`src/rtl/combine_n.sv`:
```
// N-way request join with a clocked C-element phase bit, supporting four-phase
// (return-to-zero) and two-phase (transition) handshakes.

module combine_lane #(
    parameter bit TWO_PHASE = 1'b0
) (
    input  logic r,
    input  logic ph,
    input  logic arr,
    input  logic a_o,
    output logic differ,
    output logic viol
);
    assign differ = r ^ ph;

    // Four-phase only: withdrawing a request before the join fires, or
    // dropping it before the consumer has acknowledged.
    assign viol = !TWO_PHASE && !r && ((!ph && arr) || (ph && !a_o));
endmodule

module combine_n #(
    parameter int   N         = 2,
    parameter int   W         = 8,
    parameter logic RVAL      = 1'b0,
    parameter bit   TWO_PHASE = 1'b0
) (
    input  logic           clk,
    input  logic           rst,
    input  logic [N-1:0]   r_i,
    output logic [N-1:0]   a_i,
    input  logic [N*W-1:0] d_i,
    output logic           r_o,
    input  logic           a_o,
    output logic [N*W-1:0] d_o,
    output logic [N-1:0]   arrived,
    output logic           err
);
    logic         ph;
    logic [N-1:0] differ;
    logic [N-1:0] viol;
    logic         fire;
    logic         load;

    for (genvar k = 0; k < N; k++) begin : g_lane
        combine_lane #(.TWO_PHASE(TWO_PHASE)) u_lane (
            .r      (r_i[k]),
            .ph     (ph),
            .arr    (arrived[k]),
            .a_o    (a_o),
            .differ (differ[k]),
            .viol   (viol[k])
        );
    end

    // In both protocols the join fires when every request disagrees with ph:
    // four-phase all-1 with ph=0 / all-0 with ph=1, two-phase all toggled.
    assign fire = &differ;
    assign load = fire && (TWO_PHASE || !ph);

    always_ff @(posedge clk or posedge rst) begin
        if (rst) begin
            ph      <= RVAL;
            d_o     <= '0;
            arrived <= '0;
            err     <= 1'b0;
        end else begin
            if (fire) ph <= ~ph;
            if (load) d_o <= d_i;
            arrived <= fire ? '0 : differ;
            if (|viol) err <= 1'b1;
        end
    end

    assign r_o = ph;
    assign a_i = {N{a_o}};
endmodule

```
`config.mk`:
```
export PLATFORM = ihp-sg13g2
export DESIGN_NAME = combine_n
export DESIGN_NICKNAME = d
export VERILOG_FILES = /design/src/rtl/combine_n.sv
export SDC_FILE = /design/constraint.sdc
export NUM_CORES = 1
export LEC_CHECK = 0
export BUFFER_PORTS_ARGS = -buffer_cell sg13g2_buf_4
export CAP_MARGIN = 25
export CORE_MARGIN = 20
export CORE_UTILIZATION = 31
export CTS_CLUSTER_SIZE = 4
export DETAILED_ROUTE_END_ITERATION = 16
export HOLD_SLACK_MARGIN = 0.15
export PLACE_DENSITY = 0.68
export RECOVER_POWER = 100
export SKIP_LAST_GASP = 1
export SYNTH_ARGS = -nofsm -noshare
export SYNTH_HDL_FRONTEND = slang
export SYNTH_SLANG_ARGS = --single-unit
```
`constraint.sdc`:
```
create_clock -name clk -period 1.65 [get_ports clk]
set_input_delay 0.165 -clock clk [delete_from_list [all_inputs] [get_ports clk]]
set_output_delay 0.165 -clock clk [all_outputs]
set_load 0.05 [all_outputs]
```
==> results of run 1 <==
-- power by group --
group          internal, uW  switching [uW]  total (uW)
registers               780            30.3         811
clock network          60.3            95.8         156
logic                   122             248         370
total                   962             374        1340
-- cell families (layout without fill, tap and decap cells) --
group / count (synthesis) / after routing
and+or+nand+nor: 7 / 7
AOI/OAI and AO/OA: 7 / 7
muxes: 16 / 16
DFF: 20 / 20
buffers and inverters: 9 / 59
-- flip-flops by register name, summed over array words and instances, names as in the netlist --
| register | count |
|---|---|
| d_o | 16 |
| arrived | 2 |
| err | 1 |
| r_o | 1 |
-- cell type report --
class	instances	area, sq um	area share, %
multi-input combinational	30	420.9	20.98
timing repair buffer	51	544.3	27.12
sequential	20	979.8	48.82
inverter	3	16.33	0.8137
clock buffer	5	45.36	2.260
-- placed cells by master, fill, tap and decap left out --
cell type	count
mux2_2	6
o21ai_1	4
buf_4	18
buf_1	28
mux2_1	10
buf_2	5
dfrbpq_1	20
dlygate4sd2_1	1
dlygate4sd3_1	4
nand2_1	4
a22oi_1	1
inv_1	3
a21oi_1	2
nand3_1	2
nor2_1	1
-- per-layer routing --
metal   track usage (%)  share of wire (%)  up-vias
Metal5                0                  0        -
Metal4                0              0.032        0
Metal3            7.387                 52        2
Metal2            8.491                 48      261
Metal1                -                  -      315
-- per-stage QoR --
step | area, sq um | setup slack [ns] | hold slack [ns] | power (uW)
floorplan | 1501 | 0.6635 | 0.2638 | 1089
global placement | 2070 | 0.6948 | 0.2987 | 1269
detailed placement | 2070 | 0.6791 | 0.2969 | 1269
CTS | 2132 | 0.5209 | 0.1524 | 1425
global route | 2007 | 0.3282 | 0.1500 | 1391
finish | 2007 | 0.4104 | 0.1668 | 1337
-- worst min-delay path: cells and delay by family --
kind | cells | cell delay, ns
AND/OR/NAND/NOR | 1 | 0.04
buffers and inverters | 1 | 0.07
AO/OA/AOI/OAI | 1 | 0.05
-- worst paths after layout --
kind / startpoint / endpoint
min reg2reg: err$_DFFE_PP0P_ / err$_DFFE_PP0P_
max: r_i[0] / d_o[2]$_DFFE_PP0P_
min in group asynchronous: rst / d_o[15]$_DFFE_PP0P_
max reg2reg: r_o$_DFFE_PP0P_ / d_o[2]$_DFFE_PP0P_
max in group asynchronous: rst / d_o[3]$_DFFE_PP0P_
min: r_i[1] / arrived[1]$_DFF_PP0_
==> results by stage, run 1 <==
Hold path:
- The min-delay analysis places its worst path in the category in2reg.
- Along the worst hold path, the cell count comes to 3.

Drt:
- For this block, wires on Metal2 add up to 1.485 mm.
- The sum of Metal3 wire segment lengths after detailed routing is 1.638 mm.
- The final route contains 578 vias.
- The overall routed net length is 3.126 mm.
- After detailed routing, the number of vias per cell comes to 5.303.
- After detailed routing, the number of remaining DRC violations is 0.
- After detailed routing, the average wire length per cell comes to 28.68 microns.
- Summed over all nets, wire length on Metal4 after detailed routing comes to 1 microns.
- The detail route stage leaves a number of antenna-violating nets equal to 0.
- The detailed router finished its first iteration with 13 violations.
- The iteration count of the initial detailed-routing pass is 2.

Setup path:
- The combined buffer and inverter count along the critical path is 3.
- The cell that appears most often on the critical path is buf_1.
- The signal arrival time at the worst endpoint is 1.31 ns.
- The length in cells of the worst reg-to-reg path is 3.
- The number of stages on the worst setup path is 6.
- The critical path endpoint category is a flop.
- The data required time of the worst path is 1.72 ns.
- The critical path in this run is classified as in2reg.
- Traced cell by cell, the critical path runs through dlygate4sd3_1 > buf_1 > nand2_1 > nor2_1 > buf_1 > mux2_2.
- The largest delay contributor family on the critical path is buffers and inverters.
- The internal reg-to-reg setup slack is 0.78 ns.
- In this run the worst path has a maximum fanout of 8.
- The slowest cell on the critical path is dlygate4sd3_1.
- On the worst path, the slowest cell contributes a delay of 0.34 ns.
- The startpoint kind of the worst setup timing path is an input pin.

Die:
- The die is 109.6 microns wide.
- 43 I/O pins were placed.
- The die height is 109.6 microns.
- The die covers 12010 sq um.
- The number of standard-cell rows in the floorplan is 17.
- For this floorplan the total number of well-tap instances is 0.
- The core area is 4442 sq um.
- The effective utilization at floorplan is 33.78%.

Clocking:
- The clock drives 20 sinks.
- The deepest clock path buffer count is 2.
- The number of setup buffers added after CTS is 0.
- The clock latency of the later-clocked register in the worst-skew pair is 0.18 ns.
- The H-tree level count is 2.
- The hold buffer count at cts is 1.
- The root buffer cell chosen for the clock tree is buf_2.
- The post-cts gate resize count is 0.
- The clock edge transition at the registers on the reported setup and hold paths is 0.06 ns.
- TritonCTS built the clock tree.
- Clock tree synthesis inserted a total of 5 buffers.

STA:
- The relative slew slack is 90.67%.
- After routing, the total negative slack on setup checks comes to 0 ns.
- The final count of pins violating max slew is 0.
- Setup repair after global routing left no endpoint under its margin.
- The shortest clock period the worst path allows after layout is 1.240 ns.
- The achievable frequency is 0.8067 GHz.
- The setup skew after layout is 0.0007102 ns.
- The final critical-path share of the clock period is 75.12%.
- The pin slew with the least headroom to its limit is 0.2338 ns.
- Setup violations remaining at the end of the flow were counted as 0.
- The final-report hold violation count was 0.
- The max-fanout violation count came to 0.

Synth:
- The most frequently used cell type in the post-synthesis netlist is dfrbpq_1.
- Sequential elements use 65.30% of the synthesized area.
- The fraction of the mapped netlist area in simple logic gates is 4.111%.
- Sorting the synthesized cells by area gives the leading types as dfrbpq_1 (65%), mux2_1 (12%), mux2_2 (8.0%).
- Summing the areas of all xor and xnor instances in the mapped netlist gives 0% of the synthesized area.
- After synthesis the netlist holds a flip-flop and latch count of 20.
- The most used flip-flop cell after synthesis is dfrbpq_1.
- Summing the areas of all compound-gate instances in the mapped netlist gives 4.351% of the synthesized area.
- A synthesized cell averages 25.43 sq um.
- In this run the cell area of the synthesized design comes to 1501 sq um.
- The top-area cell type share of the netlist area is 65.30%.
- The dominant combinational cell family by area after synthesis is multiplexers.
- After synthesis, the most frequently instantiated cells are dfrbpq_1 (20), mux2_1 (10), mux2_2 (6), buf_1 (4), o21ai_1 (4).
- The biggest area consumer among synthesized cells is dfrbpq_1.
- The count of yosys warnings during synthesis is 1.
- Counting every instance in the synthesized netlist gives 59.
- The unique cell type count in the Yosys netlist is 13.
- Counting every net in the synthesized netlist gives 80.
- Measured against the total synthesized area, the mux share comes to 20.07%.

Finish:
- The post-route netlist has 26.61% of its cells at a drive strength greater than 1.
- The count of filler cells inserted in the layout is 266.
- The finished layout holds 109 standard cells, fillers aside.
- Cells fill 45.18% of the core in the end.
- The post-layout net count is 132.
- Compared with the post-synthesis result, the final layout area differs by 33.74%.
- The repair_antennas step left the layout with diodes totalling 0.

Global routing:
- Global routing used 3.946% of the available tracks.
- The leftover overflow at the end of global routing is 0.
- The largest net degree at the start of global routing is 9.
- The first global-routing pass estimated 4.968 mm of wire.
- The initial antenna violation count is 0.
- The number of global-route vias before repair is 672.

Place:
- The congestion estimate from routability-driven global placement came to 0.5510.
- The number of placed instances, taps included is 100.
- The number of buffers added on ports is 42.
- Detailed placement ended at an HPWL of 2.644 mm.

Pwr:
- The worst voltage drop across the vdd grid is 3.287 mV.
- Dividing total power by cell area gives a power density of 666.2 nW/um^2.
- Summed over all cells, the static leakage comes to 0.1647 uW.

Outcome:
- The run finished with clean final reports.

Flow run:
- The tool flagged a number of max-cap violations equal to 0.
Note: power is estimated with default switching activity, not from simulation.
==> inputs of run 2 (changes only) <==
--- a/config.mk
+++ b/config.mk
@@ -5,6 +5,7 @@
 export SDC_FILE = /design/constraint.sdc
 export NUM_CORES = 1
 export LEC_CHECK = 0
+export ABC_AREA = 1
 export BUFFER_PORTS_ARGS = -buffer_cell sg13g2_buf_4
 export CAP_MARGIN = 25
 export CORE_MARGIN = 20
@@ -12,7 +13,7 @@
 export CTS_CLUSTER_SIZE = 4
 export DETAILED_ROUTE_END_ITERATION = 16
 export HOLD_SLACK_MARGIN = 0.15
-export PLACE_DENSITY = 0.68
+export PLACE_DENSITY = 0.67
 export RECOVER_POWER = 100
 export SKIP_LAST_GASP = 1
 export SYNTH_ARGS = -nofsm -noshare
==> constraint.sdc (replaced) <==
create_clock -name clk -period 1.2 [get_ports clk]
set_input_delay 0.12 -clock clk [delete_from_list [all_inputs] [get_ports clk]]
set_output_delay 0.12 -clock clk [all_outputs]
set_load 0.05 [all_outputs]
==> run 2 against run 1 <==
  * Worst hold slack improved by 0.0040 ns
  * Wire length increased by 7.7%
  * Worst setup slack got worse by 0.26 ns
  * Synthesized cell count increased by 63%
  * Die area increased by 4.4%
  * Sequential share of layout area decreased by 7.3 points
==> results by stage, run 2 <==
Global routing:
- The number of global-route vias before repair is 820 (+22%).
- The Metal4 demand-to-capacity share in global routing is 0% (unchanged).
- The Metal3 usage in global routing was 5.678% (-1.7 points).
- The Metal2 track utilization from global routing is 11.50% (+3.0 points).
- The leftover overflow at the end of global routing is 0 (unchanged).
- The largest net degree at the start of global routing is 9 (unchanged).
- The global-route usage over all layers is 4.092% (+0.15 points).
- The peak-usage layer in the global routing report is Metal2.
- The initial antenna violation count is 0 (unchanged).
- The wire length of the first global-routing pass is 5.292 mm (+6.5%).

Drt:
- The Metal2 wire length was 2.018 mm (+36%).
- The total vias in the final route is 744 (+29%).
- The sum of Metal3 wire segment lengths after detailed routing was 1.349 mm (-18%).
- The remaining antenna violation count after routing is 0 (unchanged).
- The length of routed Metal4 wiring came to 0 microns (-100%).
- The overall routed net length is 3.368 mm (+7.7%).
- The number of DRC violations after detailed routing came to 0 (unchanged).
- The violation count after the first detailed-routing iteration is 22 (+9).
- The iteration count of the initial detailed-routing pass is 3 (+1).
- The average routed wire per standard cell was 20.92 microns (-27%).
- The routed via count divided by cell count is 4.621 (-13%).

Synth:
- The cell area after technology mapping is 1604 sq um (+6.9%).
- The synthesized netlist net count is 117 (+46%).
- The post-synthesis cell count was 96 (+63%).
- The unique cell type count in the Yosys netlist is 14 (+1).
- The sequential area share after synthesis is 61.09% (-4.2 points).
- The biggest area consumer among synthesized cells is dfrbpq_1.
- The register bit count reported by yosys is 20 (unchanged).
- By area the synthesized netlist is led by dfrbpq_1 (61%), o21ai_1 (9.6%), nand2_1 (9.0%).
- The top-area cell type share of the netlist area came to 61.09% (-4.2 points).
- The count of yosys warnings during synthesis is 1 (unchanged).
- In the synthesized netlist the dominant register cell turns out to be dfrbpq_1.
- The mean post-synth cell area is 16.71 sq um (-34%).
- Sorting the synthesized cells by how often they occur yields dfrbpq_1 (20), inv_1 (20), nand2_1 (20), o21ai_1 (17).

Finish:
- The count of filler cells inserted in the layout is 301 (+13%).
- The final instance area came to 2357 sq um (+17%).
- The flip-flop and latch area is 979.8 sq um (unchanged).
- Leaving out fill and tap cells, the most frequent cell in the layout is buf_1.
- Compared with the post-synthesis result, the final layout area differs by 46.95%.
- The share of cells above drive strength 1 is 14.29% (-12 points).
- The number of flip-flops in the largest register is 16 (unchanged).
- The total area of multi-input combinational cells is 401.0 sq um (-4.7%).
- Leaving out fill and tap cells, the most frequent cells in the layout are buf_1 (31), buf_4 (23), inv_1 (20), nand2_1 (20), dfrbpq_1 (20).
- The largest registers in the layout are d_o: 16 flops, arrived: 2 flops.
- The post-layout net count is 184 (+39%).
- The register bank with the most flops is d_o.
- The diode insertion count for antenna repair was 0 (unchanged).

Die:
- The horizontal extent of the die is 111.9 microns (+2.2%).
- The total I/O pin count is 43 (unchanged).
- The die area is 12530 sq um (+4.4%).
- The core area is 4866 sq um (+9.6%).
- The number of tap instances came to 0 (unchanged).
- The die height is 111.9 microns (+2.2%).
- The number of standard-cell rows in the floorplan came to 18 (+1).
- The effective utilization at floorplan was 32.96% (-0.82 points).

Pwr:
- The total net switching power is 462.7 uW (+24%).
- The internal power consumption is 1326 uW (+38%).
- The worst voltage drop across the vdd grid is 4.824 mV (+47%).
- The clock network fraction of total power was 16.2% (+4.5 points).
- The power density over the cells came to 759.1 nW/um^2 (+14%).
- The fraction of power spent switching nets is 25.86% (-2.1 points).
- The combinational cell fraction of total power is 24.1% (-3.6 points).
- The sequential group share of total power is 59.7% (-0.9 points).
- The leakage dissipation is 0.1704 uW (+3.5%).

STA:
- For this run, the top clock speed supported by timing is 0.9490 GHz.
- The max-fanout violation count is 0 (unchanged).
- The final-report hold violation count is 0 (unchanged).
- The setup TNS after final layout is 0 ns (unchanged).
- The number of failing setup endpoints in the final timing report came to 0 (unchanged).
- The final count of pins violating max slew is 0 (unchanged).
- The setup skew after layout came to 0.001912 ns (+0.001202 ns).
- The final critical-path share of the clock period is 87.81%.
- Setup repair after global routing left no endpoint under its margin.
- The pin slew with the least headroom to its limit is 0.2313 ns (-0.002556 ns).
- The shortest clock period the worst path allows after layout is 1.054 ns.
- The relative slew slack was 90.78% (+0.10 points).

Setup path:
- The critical path endpoint category is a flop.
- The data required time of the worst path is 1.27 ns (-0.45 ns).
- The worst setup path is of the in2reg kind.
- The worst-path maximum fanout was 4 (-4).
- The startpoint kind of the worst setup timing path is an input pin.
- The signal arrival time at the worst endpoint is 1.12 ns (-0.19 ns).

Place:
- The number of buffers added on ports is 42 (unchanged).
- The placer congestion estimate came to 0.5231 (-5.1%).
- The cell area after placement is 2157 sq um (+4.2%).
- The detailed placer's ending HPWL is 2.741 mm (+3.7%).

Clocking:
- The deepest clock path buffer count was 2 (unchanged).
- The clock latency of the later-clocked register in the worst-skew pair is 0.18 ns (about the same).
- The total number of clock tree sinks is 20 (unchanged).
- The clock edge transition at the registers on the reported setup and hold paths is 0.04 ns (-0.02 ns).
- TritonCTS built the clock tree.
- The buffer count from post-CTS setup fixing is 0 (unchanged).
- The root buffer selected by CTS is buf_4.
- The number of clock buffers inserted by TritonCTS was 5 (unchanged).
- The H-tree level count is 2 (unchanged).

Hold path:
- The class of the tightest hold or removal check is in2reg.

Flow run:
- The number of maximum-capacitance constraint violations is 0 (unchanged).

Outcome:
- The flow ran to the end, and the final reports show no timing, DRC or antenna violations.
## run 2: cell count changes after synthesis, sizes merged, moves of 2 or more
cell,change
inv,+17
mux2,-16
nand2,+16
o21ai,+13
nor2,+3
buf,+2
nand3,-2
## run 2: metal layers
metal	vias up	part of all wire [%]
Metal2	310	60
Metal4	0	0
Metal5	-	0
Metal3	0	40
Metal1	434	-
## run 2: cell families (layout without fill, tap and decap cells)
family          Yosys count  in the layout  synth area share (%)
buf+inv                  28             93                 13.91
flops                    20             20                 61.09
compound gates           19             19                 10.75
simple gates             28             28                 13.35
xor+xnor                  1              1                0.9050
## run 2: worst paths after layout
path | startpoint | endpoint | slack, ns | cells past startpoint
max | r_i[1] | r_o$_DFFE_PP0P_ | 0.15 | 5
min | r_i[0] | arrived[1]$_DFF_PP0_ | 0.17 | 4
max reg2reg | r_o$_DFFE_PP0P_ | r_o$_DFFE_PP0P_ | 0.19 | 4
min reg2reg | d_o[10]$_DFFE_PP0P_ | d_o[10]$_DFFE_PP0P_ | 0.29 | 2
max in group asynchronous | rst | d_o[5]$_DFFE_PP0P_ | 0.53 | 3
min in group asynchronous | rst | d_o[6]$_DFFE_PP0P_ | 0.37 | 2
## run 2: layout make-up
type / count / share of cell area, %
Clock buffer: 5 / 3.079
Multi-Input combinational cell: 48 / 17.01
Timing Repair Buffer: 68 / 33.72
Sequential cell: 20 / 41.57
Inverter: 20 / 4.619
## run 2: power by group through the flow
stage,sequential (uW),clock (uW),combinational [uW]
after floorplan,1250,0,114
after global placement,1080,0,471
after detailed placement,1090,0,476
after CTS,1080,303,516
after global routing,1080,331,468
final,1070,290,431
## run 2: through the flow
step	instances	worst slack, ns	util, %	power, uW	hold WS (ns)
finish	161	0.1463	48.43	1789	0.1709
global route	161	0.04594	48.43	1876	0.1843
CTS	161	0.1751	51.86	1895	0.1596
detailed placement	138	0.3495	44.33	1562	0.2848
global placement	138	0.3947	44.33	1554	0.2815
floorplan	96	0.2950	-	1362	0.2300
## run 2: timing repair
action,CTS,global route
gates resized for setup,0,0
hold endpoints to repair,17,0
hold buffers,18,0
## run 2: critical path, stage by stage
cell           delay [ns]
dlygate4sd3_1        0.35
buf_1                0.11
nand2_1              0.08
a21oi_1              0.08
dlygate4sd3_1        0.38
